**src/rtl/uart_rx_fifo.sv**
```systemverilog
// uart_rx_fifo: UART receiver with 3-sample majority vote per bit, noise,
// framing and overrun detection, runtime baud divisor and a receive FIFO
// that stores status alongside each word.
//
// Optional feature macro: UART_RX_PARITY_EN
//   defined   -> one parity bit follows the data bits; per-entry pe output
//   undefined -> frame is start + DATA_BITS + stop; no pe port
//
// States:
//   S_IDLE   | waiting for a 1->0 edge on the synchronised line
//   S_START  | start bit; a majority of 1 is a false start
//   S_DATA   | shifting in DATA_BITS bits, LSB first
//   S_PARITY | single parity bit (parity build only)
//   S_STOP   | stop bit(s); completes at the last stop bit's final sample
module uart_rx_fifo #(
    parameter int DATA_BITS  = 8,
    parameter int DIV_W      = 8,
    parameter int FIFO_DEPTH = 4,
    parameter int STOP_BITS  = 1,
    parameter int PARITY_ODD = 0
) (
    input  logic                 clk,
    input  logic                 reset,
    input  logic                 rx,
    input  logic [DIV_W-1:0]     baudrate,
    input  logic                 rd,
    output logic [DATA_BITS-1:0] dataout,
    output logic                 dr,
    output logic                 nf,
    output logic                 fe,
`ifdef UART_RX_PARITY_EN
    output logic                 over,
    output logic                 pe
`else
    output logic                 over
`endif
);

    localparam int               AW        = $clog2(FIFO_DEPTH);
    localparam int               BCW       = $clog2(DATA_BITS);
    localparam logic [DIV_W-1:0] DIV_MIN   = DIV_W'(4);
    localparam logic [AW:0]      FULL_CNT  = (AW+1)'(FIFO_DEPTH);
    localparam logic [BCW-1:0]   LAST_BIT  = BCW'(DATA_BITS - 1);
    localparam logic             LAST_STOP = 1'(STOP_BITS - 1);

    // Reject parameter values the datapath widths were not sized for.
    if (DATA_BITS < 5 || DATA_BITS > 9 || STOP_BITS < 1 || STOP_BITS > 2 ||
        PARITY_ODD < 0 || PARITY_ODD > 1 || FIFO_DEPTH < 2 ||
        (FIFO_DEPTH & (FIFO_DEPTH - 1)) != 0 || DIV_W < 3) begin : g_param_check
        $error("uart_rx_fifo: illegal parameter combination");
    end

    typedef enum logic [2:0] {
        S_IDLE,
        S_START,
        S_DATA,
        S_PARITY,
        S_STOP
    } state_t;

    state_t               state, state_n;
    logic                 rx_meta, rxs, rxs_d;
    logic [DIV_W-1:0]     div, sc, sc_n, half, baud_eff;
    logic [BCW-1:0]       bit_cnt, bit_cnt_n;
    logic                 stop_cnt, stop_cnt_n;
    logic [1:0]           samp;
    logic                 at_s0, at_s1, at_eval, sc_last;
    logic                 maj, noisy;
    logic                 latch_div, frame_clr, shift_en, nf_set, fe_set, push;
    logic [DATA_BITS-1:0] shreg;
    logic                 f_nf, f_fe;
`ifdef UART_RX_PARITY_EN
    logic                 pe_chk, f_pe, exp_par;
    logic                 mem_pe [FIFO_DEPTH];
`endif

    logic [DATA_BITS-1:0] mem_data [FIFO_DEPTH];
    logic                 mem_nf   [FIFO_DEPTH];
    logic                 mem_fe   [FIFO_DEPTH];
    logic [AW-1:0]        wr_ptr, rd_ptr;
    logic [AW:0]          count;
    logic                 full, do_pop, do_wr, drop;

    // Two-flop synchroniser plus one delayed copy for start-edge detection.
    always_ff @(posedge clk) begin
        if (reset) begin
            rx_meta <= 1'b1;
            rxs     <= 1'b1;
            rxs_d   <= 1'b1;
        end else begin
            rx_meta <= rx;
            rxs     <= rx_meta;
            rxs_d   <= rxs;
        end
    end

    assign baud_eff = (baudrate < DIV_MIN) ? DIV_MIN : baudrate;
    assign half     = div >> 1;
    assign at_s0    = (sc == half - DIV_W'(1));
    assign at_s1    = (sc == half);
    assign at_eval  = (sc == half + DIV_W'(1));
    assign sc_last  = (sc == div - DIV_W'(1));
    // The third sample is the live synced value in the evaluation cycle.
    assign maj      = (samp[0] & samp[1]) | (samp[0] & rxs) | (samp[1] & rxs);
    assign noisy    = !((samp[0] == samp[1]) && (samp[1] == rxs));

    // FSM state and bit-timing counters.
    always_ff @(posedge clk) begin
        if (reset) begin
            state    <= S_IDLE;
            sc       <= '0;
            bit_cnt  <= '0;
            stop_cnt <= 1'b0;
        end else begin
            state    <= state_n;
            sc       <= sc_n;
            bit_cnt  <= bit_cnt_n;
            stop_cnt <= stop_cnt_n;
        end
    end

    // Next-state logic and per-cycle datapath strobes.
    always_comb begin
        state_n    = state;
        sc_n       = sc_last ? '0 : sc + DIV_W'(1);
        bit_cnt_n  = bit_cnt;
        stop_cnt_n = stop_cnt;
        latch_div  = 1'b0;
        frame_clr  = 1'b0;
        shift_en   = 1'b0;
        nf_set     = 1'b0;
        fe_set     = 1'b0;
        push       = 1'b0;
`ifdef UART_RX_PARITY_EN
        pe_chk     = 1'b0;
`endif
        case (state)
            S_IDLE: begin
                sc_n = '0;
                if (rxs_d && !rxs) begin
                    state_n   = S_START;
                    latch_div = 1'b1;
                    frame_clr = 1'b1;
                end
            end
            S_START: begin
                bit_cnt_n = '0;
                if (sc_last) state_n = S_DATA;
                if (at_eval) begin
                    if (maj) begin
                        state_n = S_IDLE;
                        sc_n    = '0;
                    end else begin
                        nf_set = noisy;
                    end
                end
            end
            S_DATA: begin
                if (at_eval) begin
                    shift_en = 1'b1;
                    nf_set   = noisy;
                end
                if (sc_last) begin
                    if (bit_cnt == LAST_BIT) begin
                        bit_cnt_n  = '0;
                        stop_cnt_n = 1'b0;
`ifdef UART_RX_PARITY_EN
                        state_n    = S_PARITY;
`else
                        state_n    = S_STOP;
`endif
                    end else begin
                        bit_cnt_n = bit_cnt + BCW'(1);
                    end
                end
            end
`ifdef UART_RX_PARITY_EN
            S_PARITY: begin
                if (at_eval) begin
                    pe_chk = 1'b1;
                    nf_set = noisy;
                end
                if (sc_last) begin
                    state_n    = S_STOP;
                    stop_cnt_n = 1'b0;
                end
            end
`endif
            S_STOP: begin
                if (sc_last) stop_cnt_n = stop_cnt + 1'b1;
                if (at_eval) begin
                    nf_set = noisy;
                    fe_set = !maj;
                    // Finish early so a start edge right after the stop bit is caught.
                    if (stop_cnt == LAST_STOP) begin
                        push    = 1'b1;
                        state_n = S_IDLE;
                        sc_n    = '0;
                    end
                end
            end
            default: begin
                state_n = S_IDLE;
                sc_n    = '0;
            end
        endcase
    end

`ifdef UART_RX_PARITY_EN
    assign exp_par = (^shreg) ^ (PARITY_ODD != 0);
`endif

    // Frame datapath: divisor latch, sample capture, shift register, frame flags.
    always_ff @(posedge clk) begin
        if (reset) begin
            div   <= DIV_MIN;
            samp  <= 2'b11;
            shreg <= '0;
            f_nf  <= 1'b0;
            f_fe  <= 1'b0;
`ifdef UART_RX_PARITY_EN
            f_pe  <= 1'b0;
`endif
        end else begin
            if (latch_div) div <= baud_eff;
            if (at_s0) samp[0] <= rxs;
            if (at_s1) samp[1] <= rxs;
            if (shift_en) shreg <= {maj, shreg[DATA_BITS-1:1]};
            if (frame_clr) begin
                f_nf <= 1'b0;
                f_fe <= 1'b0;
`ifdef UART_RX_PARITY_EN
                f_pe <= 1'b0;
`endif
            end else begin
                if (nf_set) f_nf <= 1'b1;
                if (fe_set) f_fe <= 1'b1;
`ifdef UART_RX_PARITY_EN
                if (pe_chk) f_pe <= maj ^ exp_par;
`endif
            end
        end
    end

    assign full   = (count == FULL_CNT);
    assign do_pop = rd && (count != '0);
    // A pop in the same cycle frees the slot for a push into a full FIFO.
    assign do_wr  = push && (!full || do_pop);
    assign drop   = push && full && !do_pop;

    // FIFO pointers, occupancy and sticky overrun.
    always_ff @(posedge clk) begin
        if (reset) begin
            wr_ptr <= '0;
            rd_ptr <= '0;
            count  <= '0;
            over   <= 1'b0;
        end else begin
            if (do_wr)  wr_ptr <= wr_ptr + AW'(1);
            if (do_pop) rd_ptr <= rd_ptr + AW'(1);
            case ({do_wr, do_pop})
                2'b10:   count <= count + (AW+1)'(1);
                2'b01:   count <= count - (AW+1)'(1);
                default: count <= count;
            endcase
            if (drop) over <= 1'b1;
        end
    end

    // FIFO storage; the flags of the completing cycle are folded in here.
    always_ff @(posedge clk) begin
        if (do_wr) begin
            mem_data[wr_ptr] <= shreg;
            mem_nf[wr_ptr]   <= f_nf | nf_set;
            mem_fe[wr_ptr]   <= f_fe | fe_set;
`ifdef UART_RX_PARITY_EN
            mem_pe[wr_ptr]   <= f_pe;
`endif
        end
    end

    assign dr      = (count != '0);
    assign dataout = dr ? mem_data[rd_ptr] : '0;
    assign nf      = dr ? mem_nf[rd_ptr] : 1'b0;
    assign fe      = dr ? mem_fe[rd_ptr] : 1'b0;
`ifdef UART_RX_PARITY_EN
    assign pe      = dr ? mem_pe[rd_ptr] : 1'b0;
`endif

endmodule

```
**config.mk**
```make
export PLATFORM = ihp-sg13g2
export DESIGN_NAME = uart_rx_fifo
export DESIGN_NICKNAME = d
export VERILOG_FILES = /design/src/rtl/uart_rx_fifo.sv
export SDC_FILE = /design/constraint.sdc
export NUM_CORES = 1
export LEC_CHECK = 0
export ABC_AREA = 1
export BUFFER_PORTS_ARGS = -buffer_cell sg13g2_buf_2
export CAP_MARGIN = 15
export CELL_PAD_IN_SITES_DETAIL_PLACEMENT = 2
export CELL_PAD_IN_SITES_GLOBAL_PLACEMENT = 2
export CORE_MARGIN = 20
export CORE_UTILIZATION = 40
export CTS_CLUSTER_DIAMETER = 100
export DETAILED_ROUTE_END_ITERATION = 12
export PLACE_DENSITY_LB_ADDON = 0.15
export SYNTH_ARGS = -nofsm -noshare
export SYNTH_HDL_FRONTEND = slang
export SYNTH_SLANG_ARGS = --single-unit
```
**constraint.sdc**
```tcl
create_clock -name clk -period 2.3 [get_ports clk]
set_clock_uncertainty 0.1 [all_clocks]
set_input_delay 0.23 -clock clk [delete_from_list [all_inputs] [get_ports clk]]
set_output_delay 0.23 -clock clk [all_outputs]
set_load 0.03 [all_outputs]
```
==> results of run 1 <==
## flip-flops by register name, indices dropped and copies added, names as in the netlist, named ones only
register  cells
bit_cnt       3
count         3
div           8
f_fe          1
f_nf          1
mem_data     32
mem_fe        4
mem_nf        4
over          1
rd_ptr        2
rx_meta       1
rxs           1
rxs_d         1
samp          2
sc            8
shreg         8
state         3
stop_cnt      1
wr_ptr        2
## through the flow
| stage | cell area (um2) | hold WS, ps |
|---|---|---|
| 2_1_floorplan | 9250 | 153 |
| 3_3_place_gp | 9370 | 162 |
| 3_5_place_dp | 9370 | 164 |
| 4_1_cts | 10200 | 0.0465 |
| 5_1_grt | 10300 | 19.2 |
| 6_report | 10300 | 14.4 |
## power by group through the flow
stage / logic [mW] / registers, mW / clock network (mW)
floorplan: 0.336 / 2.12 / 0
global placement: 0.438 / 2.13 / 0
detailed placement: 0.455 / 2.14 / 0
CTS: 0.468 / 2.12 / 1.59
global route: 0.529 / 2.12 / 1.65
finish: 0.468 / 2.12 / 1.55
## Yosys cell counts
cell      count  area share (%)
a21o_1       12             1.8
and3_1        1            0.15
dfrbpq_1     88              50
a21oi_1      51             5.4
nor3_1       21             2.2
buf_2         6            0.63
a221oi_1      1            0.17
nor4_1        4            0.51
and2_1        2            0.21
buf_8         5             1.4
buf_4         1            0.17
nand2b_1      8            0.84
or4_1         1            0.17
xnor2_1      19             3.2
xor2_1        6             1.0
nand2_2      11             1.4
o21ai_1      80             8.4
a22oi_1       1            0.13
nor2b_1       2            0.21
nand3_1      29             3.1
nor2_1       31             2.6
nor3_2        3            0.57
nand3b_1      1            0.15
nand2_1      92             7.7
nand4_1       4            0.51
tiehi         1           0.084
inv_1        80             5.1
buf_1        18             1.5
nor2_2        6            0.76
## kinds of logic (layout without fill, tap and decap cells)
kind of cell | Yosys count | count (layout) | synth area share, %
xor gates and xnor gates | 25 | 25 | 4.21
AOI/OAI and AO/OA | 145 | 145 | 15.9
other | 1 | 88 | 0.0842
buffers and inverters | 110 | 175 | 8.74
DFF | 88 | 88 | 50.0
and+or+nand+nor | 216 | 216 | 21.1
## timing repair
item / CTS / global route
setup endpoints to repair: 0 / 35
endpoints found under the hold margin: 2 / 0
hold buffers: 2 / 0
resized for setup: 0 / 2
setup buffers: 0 / 16
## layer usage
metal,share of wire (%),track usage (%)
Metal3,38,10.1
Metal5,0,0
Metal4,1.5,0.117
Metal2,60,20.1
## worst min-delay path by stage
stage	startpoint	to	slack [ps]	depth (start not counted)
final	reset	stop_cnt	10	2
after global routing	reset	stop_cnt	20	2
after CTS	baudrate[5]	div[5]	0.05	3
after detailed placement	rx_meta	rxs	160	1
after global placement	rx_meta	rxs	160	1
after floorplan	rx_meta	rxs	150	1
## critical path, stage by stage (launching register included)
cell	delay, ps
dfrbpq_1	260
nand3_1	240
nor3_2	230
a21oi_1	140
nor2_2	90
nand3_1	150
nor3_2	230
nand2_2	130
nor2_2	150
buf_1	170
nand2_1	80
o21ai_1	50
## area by class of cell
cell class              count  share of cell area (%)
inverters                  80                    4.22
tie cells                  88                    6.19
clock inverters             8                   0.422
multi-input cells         386                    34.3
repair buffers             70                    5.83
flip-flops and latches     88                    41.7
clock buffers              17                    7.26
==> results.txt, run 1 <==
Max Cap Viol -> 0
initial drt markers -> 152
syn_area_per_cell -> 14.7 um2
global-route usage over all layers -> 7.28%
critical path data arrival time -> 2210 ps
TritonCTS clock tree -> done
max-fanout violation count -> 1
DRC violations left -> 0
pwr dens -> 401 nW/um2
Layout Nets -> 743
std cell rows -> 38
Final Critical Period -> 2140 ps
io pins -> 24
non-filler cells, final -> 737
WL per Instance -> 24.9 um
dpl ws -> 77.1 ps
Max VDD drop -> 5420 uV
Sw Share -> 20.9%
critical path endpoint category -> flip-flop
RR Endpoint -> mem_fe[1]
FF+latch area -> 4310 um2
Reg power frac -> 51.2%
Worst Setup SP -> div[3]
DIE HEIGHT -> 187 um
clock share of power -> 37.5%
Worst-Margin Slew -> 402 ps
largest net degree at the start of global routing -> 17
clock latency on the worst-skew pair -> 290 ps
area of the multi-input gates -> 3550 um2
initial antenna violation count -> 0
antenna viol nets, final -> 0
Crit Path Class -> reg2reg
synthesis-stage register bit count -> 88
Synth cell types -> 29
Max-slew headroom -> 84.0%
reg-to-reg critical path startpoint -> div[3]
Post-Syn Area -> 8620 um2
final worst slack -> 161 ps
CTS max path bufs -> 2
Synth Instances -> 585
Die ar. -> 34,900 um2
clock sink count -> 88
Syn. warnings -> 1
total CTS buffers -> 17
Slew Limit Fails -> 0
hpwl dp -> 13,600 um
post-route setup TNS -> 0 ps
gpl congestion -> 0.453
Avg Vias per Cell -> 5.63
H-tree levels -> 4
Layout Utilization -> 49.1%
Combinational Power Share -> 11.3%
P_sw -> 0.867 mW
failing checks -> fanout limit
P&R area growth vs syn -> 19.8%
CP Max Fanout -> 7
Total Routed Length -> 18,300 um
r2r worst-path depth -> 11
status -> complete, but fails checks
FMAX -> 0.467 GHz
Core ar. -> 21,000 um2
Metal3 WL -> 6980 um
DIE WIDTH -> 187 um
most frequent cells in the layout -> nand2_1 (92), inv_1 (88), dfrbpq_1 (88), tiehi (88), o21ai_1 (80)
I/O Buffers -> 23
clk slew on worst S/H paths -> 30 ps
Tap Count -> 0
Final Cycle Share -> 93.0%
R2R Setup Slk -> 160 ps
commonest non-fill, non-tap cell in the layout -> nand2_1
leakage -> 697 nW
share of layout cells above drive strength 1 -> 9.09%
CTS Root Cell -> buf_8
Initial Utilization -> 41.0%
total power -> 4.14 mW
Pre-antenna DRT Iters -> 4
Crit path required time -> 2370 ps
Metal4 wire len -> 273 um
Hold Fails Final Rpt -> 0
Antenna Cells -> 0
wire length on Metal2 -> 11,100 um
CP Launch Type -> flip-flop
HP Class -> in2reg
Setup crit end -> mem_fe[1]
setup violators final -> 0
vias in the first global route -> 4,473
Vias -> 4,151
sequential area share after synthesis -> 50.0%
# placed instances -> 694
fill count -> 1,390
grt total ovfl -> 0
internal power -> 3.27 mW
first-pass GRT wire length -> 28,900 um
Power figures use the tool's default switching activity.
==> run 2: changes to the inputs <==
--- a/config.mk
+++ b/config.mk
@@ -14,7 +14,8 @@
 export CORE_UTILIZATION = 40
 export CTS_CLUSTER_DIAMETER = 100
 export DETAILED_ROUTE_END_ITERATION = 12
-export PLACE_DENSITY_LB_ADDON = 0.15
+export PLACE_DENSITY = 0.81
+export SLEW_MARGIN = 20
 export SYNTH_ARGS = -nofsm -noshare
 export SYNTH_HDL_FRONTEND = slang
 export SYNTH_SLANG_ARGS = --single-unit
==> run 2 against run 1 <==
Effect of this change: the flow still finishes with violations (fanout limit); global-route usage increased by 0.12 points; total power is essentially flat; die area stayed put; first-iteration DRC count down 17%; cell area decreased by 0.40%; hold slack gained 5.8 ps; sequential power is essentially flat; sequential share of layout area grew 0.17 points; largest power group unchanged; highest routed layer unchanged.
==> results.txt, run 2 (synthesized netlist as in run 1, its figures left out) <==
status -> complete, but fails checks
failing checks -> fanout limit
commonest non-fill, non-tap cell in the layout -> nand2_1
fill count -> 1,392
RSZ-0062 raised after global routing -> false
Avg Vias per Cell -> 5.56
dpl ws -> 109 ps
setup violators final -> 0
io pins -> 24
clock sink count -> 88
leakage -> 702 nW
H-tree levels -> 4
Slew Limit Fails -> 0
Core ar. -> 21,000 um2
area of the multi-input gates -> 3550 um2
initial drt markers -> 126
FMAX -> 0.475 GHz
CTS Root Cell -> buf_8
Initial Utilization -> 41.0%
post-route setup TNS -> 0 ps
grt total ovfl -> 0
most frequent cells in the layout -> nand2_1 (92), inv_1 (88), dfrbpq_1 (88), tiehi (88), o21ai_1 (80)
hpwl dp -> 14,100 um
antenna viol nets, final -> 0
max-fanout violation count -> 1
gpl congestion -> 0.458
Hold Fails Final Rpt -> 0
CP Launch Type -> flip-flop
Max-slew headroom -> 84.4%
hold slack final -> 20.2 ps
Metal3 WL -> 6650 um
first-pass GRT wire length -> 29,000 um
# placed instances -> 695
DRC violations left -> 0
CTS max path bufs -> 2
Die ar. -> 34,900 um2
total CTS buffers -> 17
WL per Instance -> 25.1 um
CP Max Fanout -> 8
TritonCTS clock tree -> done
Tap Count -> 0
initial antenna violation count -> 0
Final Cycle Share -> 91.6%
final worst slack -> 193 ps
Final Critical Period -> 2110 ps
Metal4 wire len -> 138 um
critical path endpoint category -> flip-flop
Crit Path Class -> reg2reg
wire length on Metal2 -> 11,600 um
Vias -> 4,062
largest net degree at the start of global routing -> 17
clk slew on worst S/H paths -> 30 ps
vias in the first global route -> 4,416
Total Routed Length -> 18,400 um
HP Class -> in2reg
Pre-antenna DRT Iters -> 4
critical path data arrival time -> 2180 ps
Worst-Margin Slew -> 391 ps
max reg flops -> 32
Layout Nets -> 737
Crit path required time -> 2380 ps
FF+latch area -> 4310 um2
pwr dens -> 402 nW/um2
total power -> 4.14 mW
global-route usage over all layers -> 7.40%
DIE WIDTH -> 187 um
DIE HEIGHT -> 187 um
P&R area growth vs syn -> 19.4%
std cell rows -> 38
Max VDD drop -> 16,200 uV
Antenna Cells -> 0
clock latency on the worst-skew pair -> 310 ps
Largest Register -> mem_data
share of layout cells above drive strength 1 -> 9.44%
non-filler cells, final -> 731
Max Cap Viol -> 0
I/O Buffers -> 23
-- run 2: cell types whose count changed in the layout (fill, tap and decap cells not counted) --
cell           before  now
dlygate4sd3_1       2    3
buf_4               4    1
buf_1              38   30
buf_2              26   30
nor3_2              3    4
nor3_1             21   20
-- run 2: final cells by class --
type	count	area share, %
timing repair buffer	64	5.38
multi-input combinational	386	34.5
inverter	80	4.23
clock inverter	8	0.423
tie	88	6.21
clock buffer	17	7.29
sequential	88	41.9
-- run 2: what timing repair did --
| action | 4_1_cts | 5_1_grt |
|---|---|---|
| gates resized for setup | 0 | 2 |
| endpoints found under the hold margin | 1 | 2 |
| hold buffers | 1 | 2 |
| setup buffers | 0 | 8 |
| setup endpoints to repair | 0 | 33 |
-- run 2: worst paths after layout --
check	from	end	slack [ps]	cells after the start
min	baudrate[1]	div[1]	20	3
max reg2reg	div[3]	mem_fe[2]	190	11
max	div[3]	mem_fe[2]	190	11
min reg2reg	rx_meta	rxs	170	1
-- run 2: critical path, stage by stage (launching register included) --
cell	delay, ps
dfrbpq_1	270
nand3_1	220
nor3_2	200
nand3_1	140
nand2_1	80
nand3_1	150
nor3_2	200
buf_1	110
nand3_1	140
buf_1	160
buf_4	120
o21ai_1	80
-- run 2: per-layer routing --
layer   up-vias  part of all wire [%]  GRT usage [%]
Metal4        0                  0.75              0
Metal3       33                    36           9.81
Metal1     2175                     -              -
Metal2     1854                    63           21.1
Metal5        -                     0              0
-- run 2: report_power, final --
group          switching (mW)  internal (mW)
Clock                   0.495           1.05
Sequential             0.0359           2.08
Combinational           0.330          0.139
Total                   0.861           3.27
-- run 2: stage by stage --
stage          area (um2)  utilization, %
6_report            10300            48.9
4_1_cts             10200            48.4
2_1_floorplan        9250               -
3_3_place_gp         9370            44.6
5_1_grt             10300            48.9
3_5_place_dp         9370            44.6
==> run 3: changes to the inputs <==
--- a/config.mk
+++ b/config.mk
@@ -14,7 +14,7 @@
 export CORE_UTILIZATION = 40
 export CTS_CLUSTER_DIAMETER = 100
 export DETAILED_ROUTE_END_ITERATION = 12
-export PLACE_DENSITY = 0.81
+export PLACE_DENSITY = 0.8
 export SLEW_MARGIN = 20
 export SYNTH_ARGS = -nofsm -noshare
 export SYNTH_HDL_FRONTEND = slang
==> run 3 against run 2 <==
Effect of this change: the flow still finishes with violations (fanout limit); count of clock-buffer cells in the layout is the same; cell area shrank 0.37%; routed wire length shrank 3.7%; flip-flop and latch count is the same; final cell count shrank 0.55%; clock power is essentially flat; critical path type unchanged; largest cell class unchanged; largest power group unchanged.
==> results.txt, run 3 (synthesized netlist as in run 1, its figures left out) <==
Hold Fails Final Rpt -> 0
DRC violations left -> 0
DIE WIDTH -> 187 um
dpl ws -> 84.7 ps
leakage -> 701 nW
post-route setup TNS -> 0 ps
status -> complete, but fails checks
Max-slew headroom -> 85.2%
critical path endpoint category -> flip-flop
Avg Vias per Cell -> 5.55
Crit path required time -> 2370 ps
clock latency on the worst-skew pair -> 310 ps
std cell rows -> 38
Vias -> 4,035
grt total ovfl -> 0
TritonCTS clock tree -> done
Final Critical Period -> 2080 ps
Reg power frac -> 51.2%
max reg flops -> 32
H-tree levels -> 4
RSZ-0062 raised after global routing -> false
critical path data arrival time -> 2160 ps
Layout Nets -> 733
final worst slack -> 215 ps
internal power -> 3.27 mW
io pins -> 24
most frequent cells in the layout -> nand2_1 (92), inv_1 (88), dfrbpq_1 (88), tiehi (88), o21ai_1 (80)
slowest stage delay, CP -> 270 ps
Antenna Cells -> 0
FMAX -> 0.480 GHz
setup violators final -> 0
Initial Utilization -> 41.0%
largest net degree at the start of global routing -> 17
P_sw -> 0.865 mW
Tap Count -> 0
initial drt markers -> 156
CP Max Fanout -> 8
hpwl dp -> 13,500 um
vias in the first global route -> 4,408
Sw Share -> 20.9%
clock share of power -> 37.8%
clock sink count -> 88
R2R Setup Slk -> 220 ps
I/O Buffers -> 23
Max VDD drop -> 14,600 uV
reg-to-reg critical path startpoint -> div[3]
antenna viol nets, final -> 0
pwr dens -> 404 nW/um2
WHS Path Cells -> 3
share of layout cells above drive strength 1 -> 9.22%
r2r worst-path depth -> 11
Worst-Margin Slew -> 372 ps
gpl congestion -> 0.453
global-route usage over all layers -> 7.26%
CP Launch Type -> flip-flop
Largest Register -> mem_data
Pre-antenna DRT Iters -> 4
Max Cap Viol -> 0
CTS Root Cell -> buf_8
first-pass GRT wire length -> 28,600 um
Crit Path Class -> reg2reg
RR Endpoint -> mem_data[1][2]
Final Cycle Share -> 90.6%
CTS max path bufs -> 2
fill count -> 1,396
DIE HEIGHT -> 187 um
failing checks -> fanout limit
max-fanout violation count -> 1
clk slew on worst S/H paths -> 30 ps
Combinational Power Share -> 11.0%
HP Class -> in2reg
Die ar. -> 34,900 um2
Critical Path, Cell by Cell -> nand3_1 -> nor3_2 -> a21oi_1 -> nor2_2 -> nand3_1 -> nor3_2 -> nand2_2 -> nor2_2 -> buf_2 -> nand2_1 -> o21ai_1
Slew Limit Fails -> 0
hold endpoint -> div[0]
total CTS buffers -> 17
Total Routed Length -> 17,700 um
CP max-delay cell -> dfrbpq_1
Core ar. -> 21,000 um2
WL per Instance -> 24.3 um
commonest non-fill, non-tap cell in the layout -> nand2_1
P&R area growth vs syn -> 18.9%
initial antenna violation count -> 0
hold_sp -> baudrate[0]
-- run 3: final cells by class --
| class | instances | area, um2 | share of cell area [%] |
|---|---|---|---|
| clock inverters | 8 | 43.5 | 0.425 |
| flip-flops and latches | 88 | 4310 | 42.1 |
| clock buffers | 17 | 749 | 7.31 |
| inverters | 80 | 435 | 4.25 |
| multi-input cells | 386 | 3550 | 34.7 |
| repair buffers | 60 | 515 | 5.03 |
| tie cells | 88 | 639 | 6.23 |
-- run 3: critical path, delay by kind of cell, from the launching register on --
kind                   cells  cell delay, ps
AO/OA/AOI/OAI              2             180
AND/OR/NAND/NOR            8            1250
buffers and inverters      1             180
flip-flops                 1             270
-- run 3: repair_timing --
action	4_1_cts	5_1_grt
hold buffers	3	0
endpoints found under the hold margin	3	0
resized for setup	0	2
setup endpoints to repair	0	33
setup buffers	0	8
-- run 3: per-layer routing --
layer	GRT usage (%)	routed length, um	vias up
Metal1	-	-	2161
Metal2	20.3	10800	1848
Metal3	9.96	6760	26
Metal4	0	142	0
Metal5	0	0	-
-- run 3: worst max-delay path by stage --
stage / startpoint / endpoint / slack, ps
6_report: div[3] / mem_data[1][2] / 220
3_3_place_gp: div[1] / mem_nf[3] / 230
2_1_floorplan: div[3] / mem_data[3][7] / 640
3_5_place_dp: div[3] / mem_nf[3] / 80
5_1_grt: div[3] / mem_data[1][2] / 10
4_1_cts: div[1] / mem_nf[3] / 60
-- run 3: power by group through the flow --
stage	Sequential [mW]	Clock [mW]	Combinational (mW)
after floorplan	2.12	0	0.336
after global placement	2.14	0	0.430
after detailed placement	2.14	0	0.445
after CTS	2.12	1.59	0.452
after global routing	2.12	1.66	0.515
final	2.12	1.56	0.455
-- run 3: stage by stage --
stage	power, mW	util [%]	instances	instance area (um2)	hold WS (ps)
2_1_floorplan	2.45	-	672	9250	153
3_3_place_gp	2.57	44.4	691	9340	164
3_5_place_dp	2.58	44.4	691	9340	168
4_1_cts	4.16	48.4	719	10200	17.8
5_1_grt	4.30	48.7	727	10200	35.6
6_report	4.14	48.7	727	10200	25.2
